[config.mk]
export PLATFORM = ihp-sg13g2
export DESIGN_NAME = latch_counter_unit
export DESIGN_NICKNAME = d
export VERILOG_FILES = /design/src/rtl/latch_counter_unit.sv
export SDC_FILE = /design/constraint.sdc
export NUM_CORES = 1
export LEC_CHECK = 0
export ABC_AREA = 1
export BUFFER_PORTS_ARGS = -buffer_cell sg13g2_buf_2
export CELL_PAD_IN_SITES_DETAIL_PLACEMENT = 0
export CELL_PAD_IN_SITES_GLOBAL_PLACEMENT = 1
export CORE_AREA = 20 20 83 86
export CTS_CLUSTER_SIZE = 6
export DETAILED_ROUTE_END_ITERATION = 10
export DIE_AREA = 0 0 103 106
export GPL_TIMING_DRIVEN = 0
export PLACE_DENSITY_LB_ADDON = 0.05
export SYNTH_ARGS = -nofsm -noshare
export SYNTH_HDL_FRONTEND = slang
export SYNTH_SLANG_ARGS = --single-unit
[constraint.sdc]
create_clock -name clk -period 0.8 [get_ports clk]
set_input_delay 0.04 -clock clk [delete_from_list [all_inputs] [get_ports clk]]
set_output_delay 0.04 -clock clk [all_outputs]
set_load 0.1 [all_outputs]
[src/rtl/latch_counter_unit.sv]
// Load/clear data register plus a modulo up-counter with a programmable terminal value.
// Optional macro LATCH_COUNTER_SATURATE_EN makes the counter hold at CNT_MAX instead of wrapping.
module latch_counter_unit #(
    parameter int unsigned         LATCH_W = 8,
    parameter int unsigned         CNT_W   = 4,
    parameter logic [CNT_W-1:0]    CNT_MAX = {CNT_W{1'b1}}
) (
    input  logic               clk,
    input  logic               rst,
    input  logic [LATCH_W-1:0] d_in,
    input  logic               latch_set,
    input  logic               latch_clr,
    output logic [LATCH_W-1:0] q_out,
    input  logic               cnt_en,
    input  logic               cnt_clr,
    output logic [CNT_W-1:0]   count,
    output logic               cnt_at_max
);

    logic [LATCH_W-1:0] q_d, q_q;
    logic [CNT_W-1:0]   count_d, count_q;
    logic               at_max;

    // Terminal compare stays at CNT_W bits so a full 2^CNT_W range cannot overflow.
    assign at_max = (count_q == CNT_MAX);

    // Latch: clear beats set, otherwise hold.
    always_comb begin
        q_d = q_q;
        if (latch_clr) begin
            q_d = '0;
        end else if (latch_set) begin
            q_d = d_in;
        end
    end

    // Counter: clear beats enable, otherwise hold.
    always_comb begin
        count_d = count_q;
        if (cnt_clr) begin
            count_d = '0;
        end else if (cnt_en) begin
            if (at_max) begin
`ifdef LATCH_COUNTER_SATURATE_EN
                count_d = CNT_MAX;
`else
                count_d = '0;
`endif
            end else begin
                count_d = count_q + 1'b1;
            end
        end
    end

    always_ff @(posedge clk) begin
        if (!rst) begin
            q_q     <= '0;
            count_q <= '0;
        end else begin
            q_q     <= q_d;
            count_q <= count_d;
        end
    end

    assign q_out      = q_q;
    assign count      = count_q;
    assign cnt_at_max = at_max;

endmodule

# == Word level (Yosys, flattened, before mapping) ==
# Cells that the tools add are included.
# totals
elab_cells,8
ff_bits,12
out_inout_bits,13
# op_classes
mux,1
reduce_logical,2
n_bitwise,1
n_eq_ne,1
addsub,1
# op_table
operator,n
$add 4x1->4 const B,1
$eq 4x4->1 const B,1
$mux 4,1
$reduce_or 2->1,2
$not 1->1,1

# == Depth between registers and ports, before layout ==
# Gate-level depths: netlist of run 1.
# logic_depth
depth_word,2
depth_mapped,5

# == Worst setup path after synthesis of run 1 ==
# No wires, ideal clock.
# synth_timing
kind,flip-flop to output port
from,"register count_q[3], in the netlist count[3]"
to,output cnt_at_max
slack_ns,-0.779
t_arrival_ns,1.539
path_stages_with_launch,3
path_cell_list,dfrbpq_1 > inv_1 > nor3_1
# synth_via
elab_chain_cells,1
# synth_lines
item,line,text
start: declaration,21,"logic [CNT_W-1:0] count_d, count_q;"
start signal: assignment,61,count_q <= count_d;
$eq 4x4->1,25,assign at_max = (count_q == CNT_MAX);
end: declaration,17,output logic cnt_at_max
# Every way passes these cells.

# == Worst setup path in the final report of run 1 ==
# layout_timing
from,"register count_q[1], in the netlist count[1]"
to,output cnt_at_max
# The elaborated chain is that of the path after synthesis.

==> results of run 1 <==
power breakdown:
part           total [W]  switching (W)  internal, W
Combinational   0.000126      0.0000881    0.0000380
Sequential      0.000829     0.00000480     0.000824
Clock           0.000189       0.000114    0.0000751
what timing repair did:
item / 4_1_cts / 5_1_grt
resized for setup: 1 / 1
setup endpoints to repair: 1 / 1
setup buffers: 0 / 2
hold buffers: 0 / 0
pin swaps: 0 / 0
routing by layer:
metal   vias up  track usage
Metal5        -            0
Metal4        0            0
Metal3        0       0.0471
Metal2      181       0.0713
Metal1      272            -
worst max-delay path, stage by stage, from the launching register on:
cell	delay, ns
dfrbpq_2	0.21
nand2_2	0.07
nor3_2	0.12
buf_8	0.13
state kept, by name, indices dropped and copies added, names as in the netlist:
register,cells
q_out,8
count,4
cell families (layout without fill, tap and decap cells):
group	count (synthesis)	after routing
AOI/OAI and AO/OA	9	9
buffers and inverters	6	37
DFF	12	12
other	1	12
and+or+nand+nor	32	32
layout by cell type (no fill, tap or decap), drive strengths merged:
cell type	count
buf	32
nand2	21
tiehi	12
dfrbpq	12
a21oi	8
inv	5
nor2b	4
nor3	3
nor2	2
nand2b	1
o21ai	1
nand3	1
path summary, 6_finish.rpt:
check / slack, ns / endpoint / startpoint
max: 0.06 / cnt_at_max / count[1]
min: 0.05 / q_out[3] / d_in[3]
max reg2reg: 0.11 / count[3] / count[1]
min reg2reg: 0.31 / q_out[6] / q_out[6]
through the flow:
stage,TNS [ns],hold slack [ns],area [um^2],utilization
global route,0,0.0468,1370,0.363
detailed placement,0,0.226,1320,0.349
CTS,0,0.0415,1350,0.357
global placement,0,0.218,1310,0.347
finish,0,0.0509,1370,0.363
floorplan,-0.216,0.150,1080,-
final cells by class:
| class | instances | area (um^2) |
|---|---|---|
| Buffer | 1 | 14.5 |
| Clock buffer | 3 | 27.2 |
| Fill cell | 268 | 2400 |
| Inverter | 5 | 29.0 |
| Multi-Input combinational cell | 41 | 356 |
| Sequential cell | 12 | 595 |
| Tie cell | 12 | 87.1 |
| Timing Repair Buffer | 28 | 263 |
synthesized netlist by cell type, drive strengths merged:
cell	number
nand2	21
dfrbpq	12
a21oi	8
inv	5
nor2b	4
nor3	3
nor2	2
buf	1
nand2b	1
nand3	1
o21ai	1
tiehi	1
==> flow_summary.ini, run 1 <==
[power]
power_density_mw_per_mm2 = 834
power_w = 0.00114
ir_drop_v = 0.0107
p_leak_nw = 152

[worst_hold_path]
worstHoldPathCells = 3
hp-class = input pin to flop

[detailed_routing]
drt_iter0_drc = 6
drt-total-wl_mm = 2.10
postRouteAntennaNets = 0
viasPerCell = 4.44
vias = 453
drc = 0
wl_metal3_um = 925
wl_per_cell_um = 20.6
drt_pass1_iterations = 2
highest_layer = Metal3
wl_metal4_um = 0
wl_metal2_mm = 1.17

[sta]
finalHoldViolCount = 0
tightest_slew_ns = 0.234
min_period_ns = 0.742
period_share = 0.928
rsz0062_at_grt = no
fanout_violations = 0
relSlewSlack = 0.907
drv_slew = 0
fmax_ghz = 1.35
setup_ws_ns = 0.0577
finalSetupViolCount = 0
finClkSkew_ns = 0.00152

[die]
die_area_mm2 = 0.0109
die_y_um = 106
start_util = 0.262
die_width_um = 103
rows = 16
core_area_mm2 = 0.00377
nWellTaps = 0
pin_count = 27

[clocking]
cts_max_path_buffers = 2
cts_sinks = 12
cts-buffers-inserted = 3
clk_latency_ns = 0.16
cts-root-buf = buf_2
cts_tree = done
h-tree-depth = 1
path_clk_slew_ns = 0.07

[placed_design]
io_buffers = 25
pre_cts_slack_ns = 0.122
dp.cells = 97
dp_hpwl_mm = 1.72
gp_congestion = 0.492

[synth]
synthCells = 60
synth_top_area_frac = 0.596
synth_seq_cells = 12
synth_xor_area_frac = 0
synth_warnings = 1
yosys-top-cells-area = dfrbpq_1 (60%), nand2_1 (13%), a21oi_1 (7.4%)
synth_comb_area_leader = simple AND/OR/NAND/NOR gates
synth_area_um2 = 987
synthMuxAreaShare = 0
synth_seq_area_share = 0.596
synth_compound_area_frac = 0.0827
synth_cell_types = 15
yosysTopAreaCell = dfrbpq_1
synthSimpleGateAreaFrac = 0.270
synthesis.area_per_instance_um2 = 16.5

[global_route]
track_usage = 0.0287
antenna_found_initial = 0
grt_max_degree = 9
grt_pass1_wl_mm = 3.23
overflow = 0
grt_pass1_vias = 493

[finish]
syn2layout_area_growth_pct = 39.0
n_antenna_cell = 0
drive_above_1_share = 0.392
fin_nets = 118
stdcell_count = 102

[status]
status = finished clean

[worst_setup_path]
critPathRequiredTime_ns = 0.76
cp_max_fo = 3
startpoint_type = flop
reg2reg_depth = 5
cp.arrival_ns = 0.70
crit_type = flop to output pin
end_kind = output pin

[flow_run]
max-cap-violations = 0
(Power assumes the default switching activity.)
==> run 2, diff against run 1 <==
--- a/config.mk
+++ b/config.mk
@@ -5,7 +5,6 @@
 export SDC_FILE = /design/constraint.sdc
 export NUM_CORES = 1
 export LEC_CHECK = 0
-export ABC_AREA = 1
 export BUFFER_PORTS_ARGS = -buffer_cell sg13g2_buf_2
 export CELL_PAD_IN_SITES_DETAIL_PLACEMENT = 0
 export CELL_PAD_IN_SITES_GLOBAL_PLACEMENT = 1
==> flow_summary.ini, run 2 <==
[placed_design]
dp.cells = 90
pre_cts_slack_ns = 0.0997
io_buffers = 26
dp_hpwl_mm = 1.66
placed_cell_area_mm2 = 0.00130
gp_congestion = 0.524

[sta]
tightest_slew_ns = 0.216
period_share = 0.916
relSlewSlack = 0.914
fanout_violations = 0
fmax_ghz = 1.36
drv_slew = 0
min_period_ns = 0.733
finalHoldViolCount = 0
setup_ws_ns = 0.0669
finClkSkew_ns = 0.00158
rsz0062_at_grt = no
setup_tns_ns = 0
finalSetupViolCount = 0

[worst_setup_path]
cp_max_fo = 4
cp.arrival_ns = 0.69
crit_family = flip-flops
startpoint_type = flop
worst-path-buf-inv = 1
critPathRequiredTime_ns = 0.76
r2r_start = count[0]
path_cells = and4_2 > buf_8
crit_slowest_cell = dfrbpq_2
crit_start = count[2]
crit_type = flop to output pin
cpPeakStageDelay_ns = 0.22
end_kind = output pin

[global_route]
track_usage = 0.0282
grt_pass1_wl_mm = 3.20
grt_max_degree = 9
overflow = 0
antenna_found_initial = 0
grt_pass1_vias = 513

[finish]
ff_latch_area_um2 = 595
design_area_mm2 = 0.00135
final_common_cell = buf_2
mostFrequentLayoutCells = buf_2 (28), tiehi (12), nand2_1 (9), nand2b_1 (9)
drive_above_1_share = 0.379
multi_input_area_um2 = 357
fill_cells = 269
largest_register_ffs = 8
n_antenna_cell = 0
stdcell_count = 95
fin_nets = 111
syn2layout_area_growth_pct = 40.2

[power]
p_sw_frac = 0.183
p_int_w = 0.000944
p_switching_w = 0.000212
ir_drop_v = 0.00307
clockPowerShare = 0.168
power_density_mw_per_mm2 = 854
power_w = 0.00116
p_leak_nw = 153
p_comb_frac = 0.115
pwr-share-seq = 0.717

[die]
die_area_mm2 = 0.0109
die_width_um = 103
core_area_mm2 = 0.00377
die_y_um = 106
nWellTaps = 0
rows = 16
pin_count = 27
start_util = 0.256

[clocking]
cts-root-buf = buf_2
cts_max_path_buffers = 2
path_clk_slew_ns = 0.07
h-tree-depth = 1
clk_latency_ns = 0.16
cts-buffers-inserted = 3
cts_tree = done
cts_sinks = 12

[synth]
synth_warnings = 1
synth_area_um2 = 965
synthFlopType = dfrbpq_1
yosys-top-cells-area = dfrbpq_1 (61%), nand2b_1 (8.5%), a21oi_1 (7.5%)
synth_top_area_frac = 0.609
synth_cell_types = 13
yosysMostFrequentCell = dfrbpq_1
synth_seq_area_share = 0.609
synthesis.area_per_instance_um2 = 18.6
yosysTopAreaCell = dfrbpq_1
synthCells = 52
synth_seq_cells = 12
netlist_top_cells_count = dfrbpq_1 (12), nand2_1 (9), nand2b_1 (9), a21oi_1 (8), nor2_1 (4)

[status]
status = finished clean

[detailed_routing]
wl_metal3_um = 928
drc = 0
drt_pass1_iterations = 2
wl_metal4_um = 2
wl_per_cell_um = 21.5
vias = 443
drt-total-wl_mm = 2.04
viasPerCell = 4.66
wl_metal2_mm = 1.11
highest_layer = Metal4
drt_iter0_drc = 18
postRouteAntennaNets = 0

[worst_hold_path]
worstHoldStart = d_in[7]
hp-class = input pin to flop

[flow_run]
max-cap-violations = 0
-- run 2: through the flow --
step	hold slack (ns)	util
2_1_floorplan	0.143	-
3_3_place_gp	0.212	0.342
3_5_place_dp	0.216	0.344
4_1_cts	0.0301	0.355
5_1_grt	0.0259	0.359
6_report	0.0401	0.359
-- run 2: worst min-delay path, cell delays in order --
cell,delay [ns]
buf_2,0.06
nand2_1,0.03
a21oi_1,0.05
-- run 2: routing by layer --
metal | track usage | vias up
Metal1 | - | 254
Metal2 | 0.0699 | 187
Metal3 | 0.0464 | 2
Metal4 | 0 | 0
Metal5 | 0 | -
-- run 2: final cells by class --
type | count | area share
Sequential cell | 12 | 0.440
Multi-Input combinational cell | 38 | 0.264
Timing Repair Buffer | 29 | 0.201
Tie cell | 12 | 0.0643
Clock buffer | 3 | 0.0201
Buffer | 1 | 0.0107
-- run 2: power by group through the flow --
stage | combinational (W) | clock (W) | sequential, W
floorplan | 0.0000357 | 0 | 0.000897
global placement | 0.000131 | 0 | 0.000846
detailed placement | 0.000132 | 0 | 0.000847
CTS | 0.000132 | 0.000210 | 0.000829
global route | 0.000143 | 0.000232 | 0.000827
finish | 0.000133 | 0.000194 | 0.000829
-- run 2: path summary, 6_finish.rpt --
path                              endpoint  slack, ns  depth (start not counted)
worst max register to register    count[3]       0.12                          4
worst min register to register    q_out[0]       0.31                          2
worst min-delay path              q_out[7]       0.04                          3
worst max-delay path            cnt_at_max       0.07                          2
-- run 2: logic make-up (layout without fill, tap and decap cells) --
family,Yosys count,count (layout),share of synthesized area
other cells,1,12,0.00752
flops,12,12,0.609
simple gates,26,26,0.233
xor+xnor,4,4,0.0602
buf+inv,1,33,0.0150
compound gates,8,8,0.0752
-- run 2: timing repair --
action,4_1_cts,5_1_grt
setup buffers,0,2
hold buffers,0,0
pin swaps,0,0
endpoints found under the setup margin,1,1
resized for setup,2,0
==> run 3, diff against run 2 <==
--- a/config.mk
+++ b/config.mk
@@ -9,6 +9,7 @@
 export CELL_PAD_IN_SITES_DETAIL_PLACEMENT = 0
 export CELL_PAD_IN_SITES_GLOBAL_PLACEMENT = 1
 export CORE_AREA = 20 20 83 86
+export CTS_BUF_LIST = sg13g2_buf_4 sg13g2_buf_8 sg13g2_buf_16
 export CTS_CLUSTER_SIZE = 6
 export DETAILED_ROUTE_END_ITERATION = 10
 export DIE_AREA = 0 0 103 106
==> flow_summary.ini, run 3 (synthesis gave the netlist of run 2 again) <==
[worst_setup_path]
crit_type = flop to output pin
worst-path-buf-inv = 1
reg2reg_depth = 3
crit_start = count[0]
end_kind = output pin
crit_family = flip-flops
crit_end = cnt_at_max
critPathRequiredTime_ns = 0.76
startpoint_type = flop
rrSetupSlack_ns = 0.16
path_cells = and4_2 > buf_8
crit_slowest_cell = dfrbpq_2
worstSetupPathDepth = 2
r2r_start = count[1]
cpPeakStageDelay_ns = 0.22
rr_endpoint = count[3]
cp_max_fo = 6
cp.arrival_ns = 0.70

[finish]
mostFrequentLayoutCells = buf_2 (25), tiehi (12), nand2_1 (9), nand2b_1 (9)
multi_input_area_um2 = 357
ff_latch_area_um2 = 595
fin_nets = 109
fill_cells = 264
syn2layout_area_growth_pct = 40.4
final_common_cell = buf_2
n_antenna_cell = 0
drive_above_1_share = 0.387
largest_register_ffs = 8

[worst_hold_path]
hp-class = input pin to flop

[global_route]
grt_pass1_wl_mm = 3.18
grt_pass1_vias = 515
track_usage = 0.0277
overflow = 0
grt_max_degree = 9
antenna_found_initial = 0

[sta]
tightest_slew_ns = 0.216
finalHoldViolCount = 0
finClkSkew_ns = 0.00128
fmax_ghz = 1.36
finalSetupViolCount = 0
fanout_violations = 0
drv_slew = 0
setup_tns_ns = 0
relSlewSlack = 0.914
min_period_ns = 0.736
rsz0062_at_grt = no
period_share = 0.921
setup_ws_ns = 0.0636

[detailed_routing]
drt-total-wl_mm = 2.00
drt_iter0_drc = 10
viasPerCell = 4.62
postRouteAntennaNets = 0
drt_pass1_iterations = 2
wl_per_cell_um = 21.5
vias = 430
drc = 0

[clocking]
cts-root-buf = buf_4
path_clk_slew_ns = 0.04
cts-buffers-inserted = 3
cts_max_path_buffers = 2
cts_tree = done
cts_sinks = 12
postCtsSetupRepairBufs = 0
clk_latency_ns = 0.17
h-tree-depth = 1

[placed_design]
dp_hpwl_mm = 1.66
io_buffers = 26
pre_cts_slack_ns = 0.0997
gp_congestion = 0.524

[power]
p_leak_nw = 153
ir_drop_v = 0.00412
power_density_mw_per_mm2 = 901

[die]
die_y_um = 106
rows = 16
nWellTaps = 0
die_area_mm2 = 0.0109
die_width_um = 103
core_area_mm2 = 0.00377
pin_count = 27
start_util = 0.256

[flow_run]
max-cap-violations = 0

[status]
status = finished clean
run 3: worst reg2reg max path: stages (launching register included):
cell and delay (ns):
dfrbpq_2 0.21, nand4_1 0.13, xor2_1 0.12, nor2_1 0.05
run 3: final cells by class:
class                           instances  area share
Multi-Input combinational cell         38       0.264
Clock buffer                            3      0.0321
Sequential cell                        12       0.439
Tie cell                               12      0.0643
Timing Repair Buffer                   27       0.190
Buffer                                  1      0.0107
run 3: how the worst min path moves through the flow:
stage / from / endpoint / cells past startpoint
2_1_floorplan: d_in[5] / q_out[5] / 2
3_3_place_gp: d_in[5] / q_out[5] / 3
3_5_place_dp: d_in[5] / q_out[5] / 3
4_1_cts: d_in[5] / q_out[5] / 3
5_1_grt: d_in[7] / q_out[7] / 3
6_report: d_in[5] / q_out[5] / 3
run 3: through the flow:
| step | std cells | utilization | hold WS, ns | instance area, um^2 | total power, W |
|---|---|---|---|---|---|
| 4_1_cts | 93 | 0.357 | 0.0336 | 1350 | 0.00124 |
| 2_1_floorplan | 63 | - | 0.143 | 1050 | 0.000933 |
| 3_5_place_dp | 90 | 0.344 | 0.216 | 1300 | 0.000979 |
| 6_report | 93 | 0.359 | 0.0411 | 1360 | 0.00122 |
| 5_1_grt | 93 | 0.359 | 0.0394 | 1360 | 0.00127 |
| 3_3_place_gp | 89 | 0.342 | 0.212 | 1290 | 0.000977 |
run 3: power breakdown:
| group | switching (W) | internal [W] | total, W |
|---|---|---|---|
| Clock | 0.000118 | 0.000138 | 0.000256 |
| Combinational | 0.0000863 | 0.0000436 | 0.000130 |
| Sequential | 0.00000655 | 0.000830 | 0.000836 |
| Total | 0.000211 | 0.00101 | 0.00122 |
run 3: repair_timing:
action | in CTS | in global routing
endpoints found under the setup margin | 1 | 1
hold buffers | 0 | 0
resized for setup | 1 | 1
run 3: layer usage:
| metal | track usage | up-vias | routed length [um] |
|---|---|---|---|
| Metal5 | 0 | - | 0 |
| Metal4 | 0 | 0 | 0 |
| Metal3 | 0.0461 | 0 | 920 |
| Metal2 | 0.0680 | 180 | 1080 |
| Metal1 | - | 250 | - |
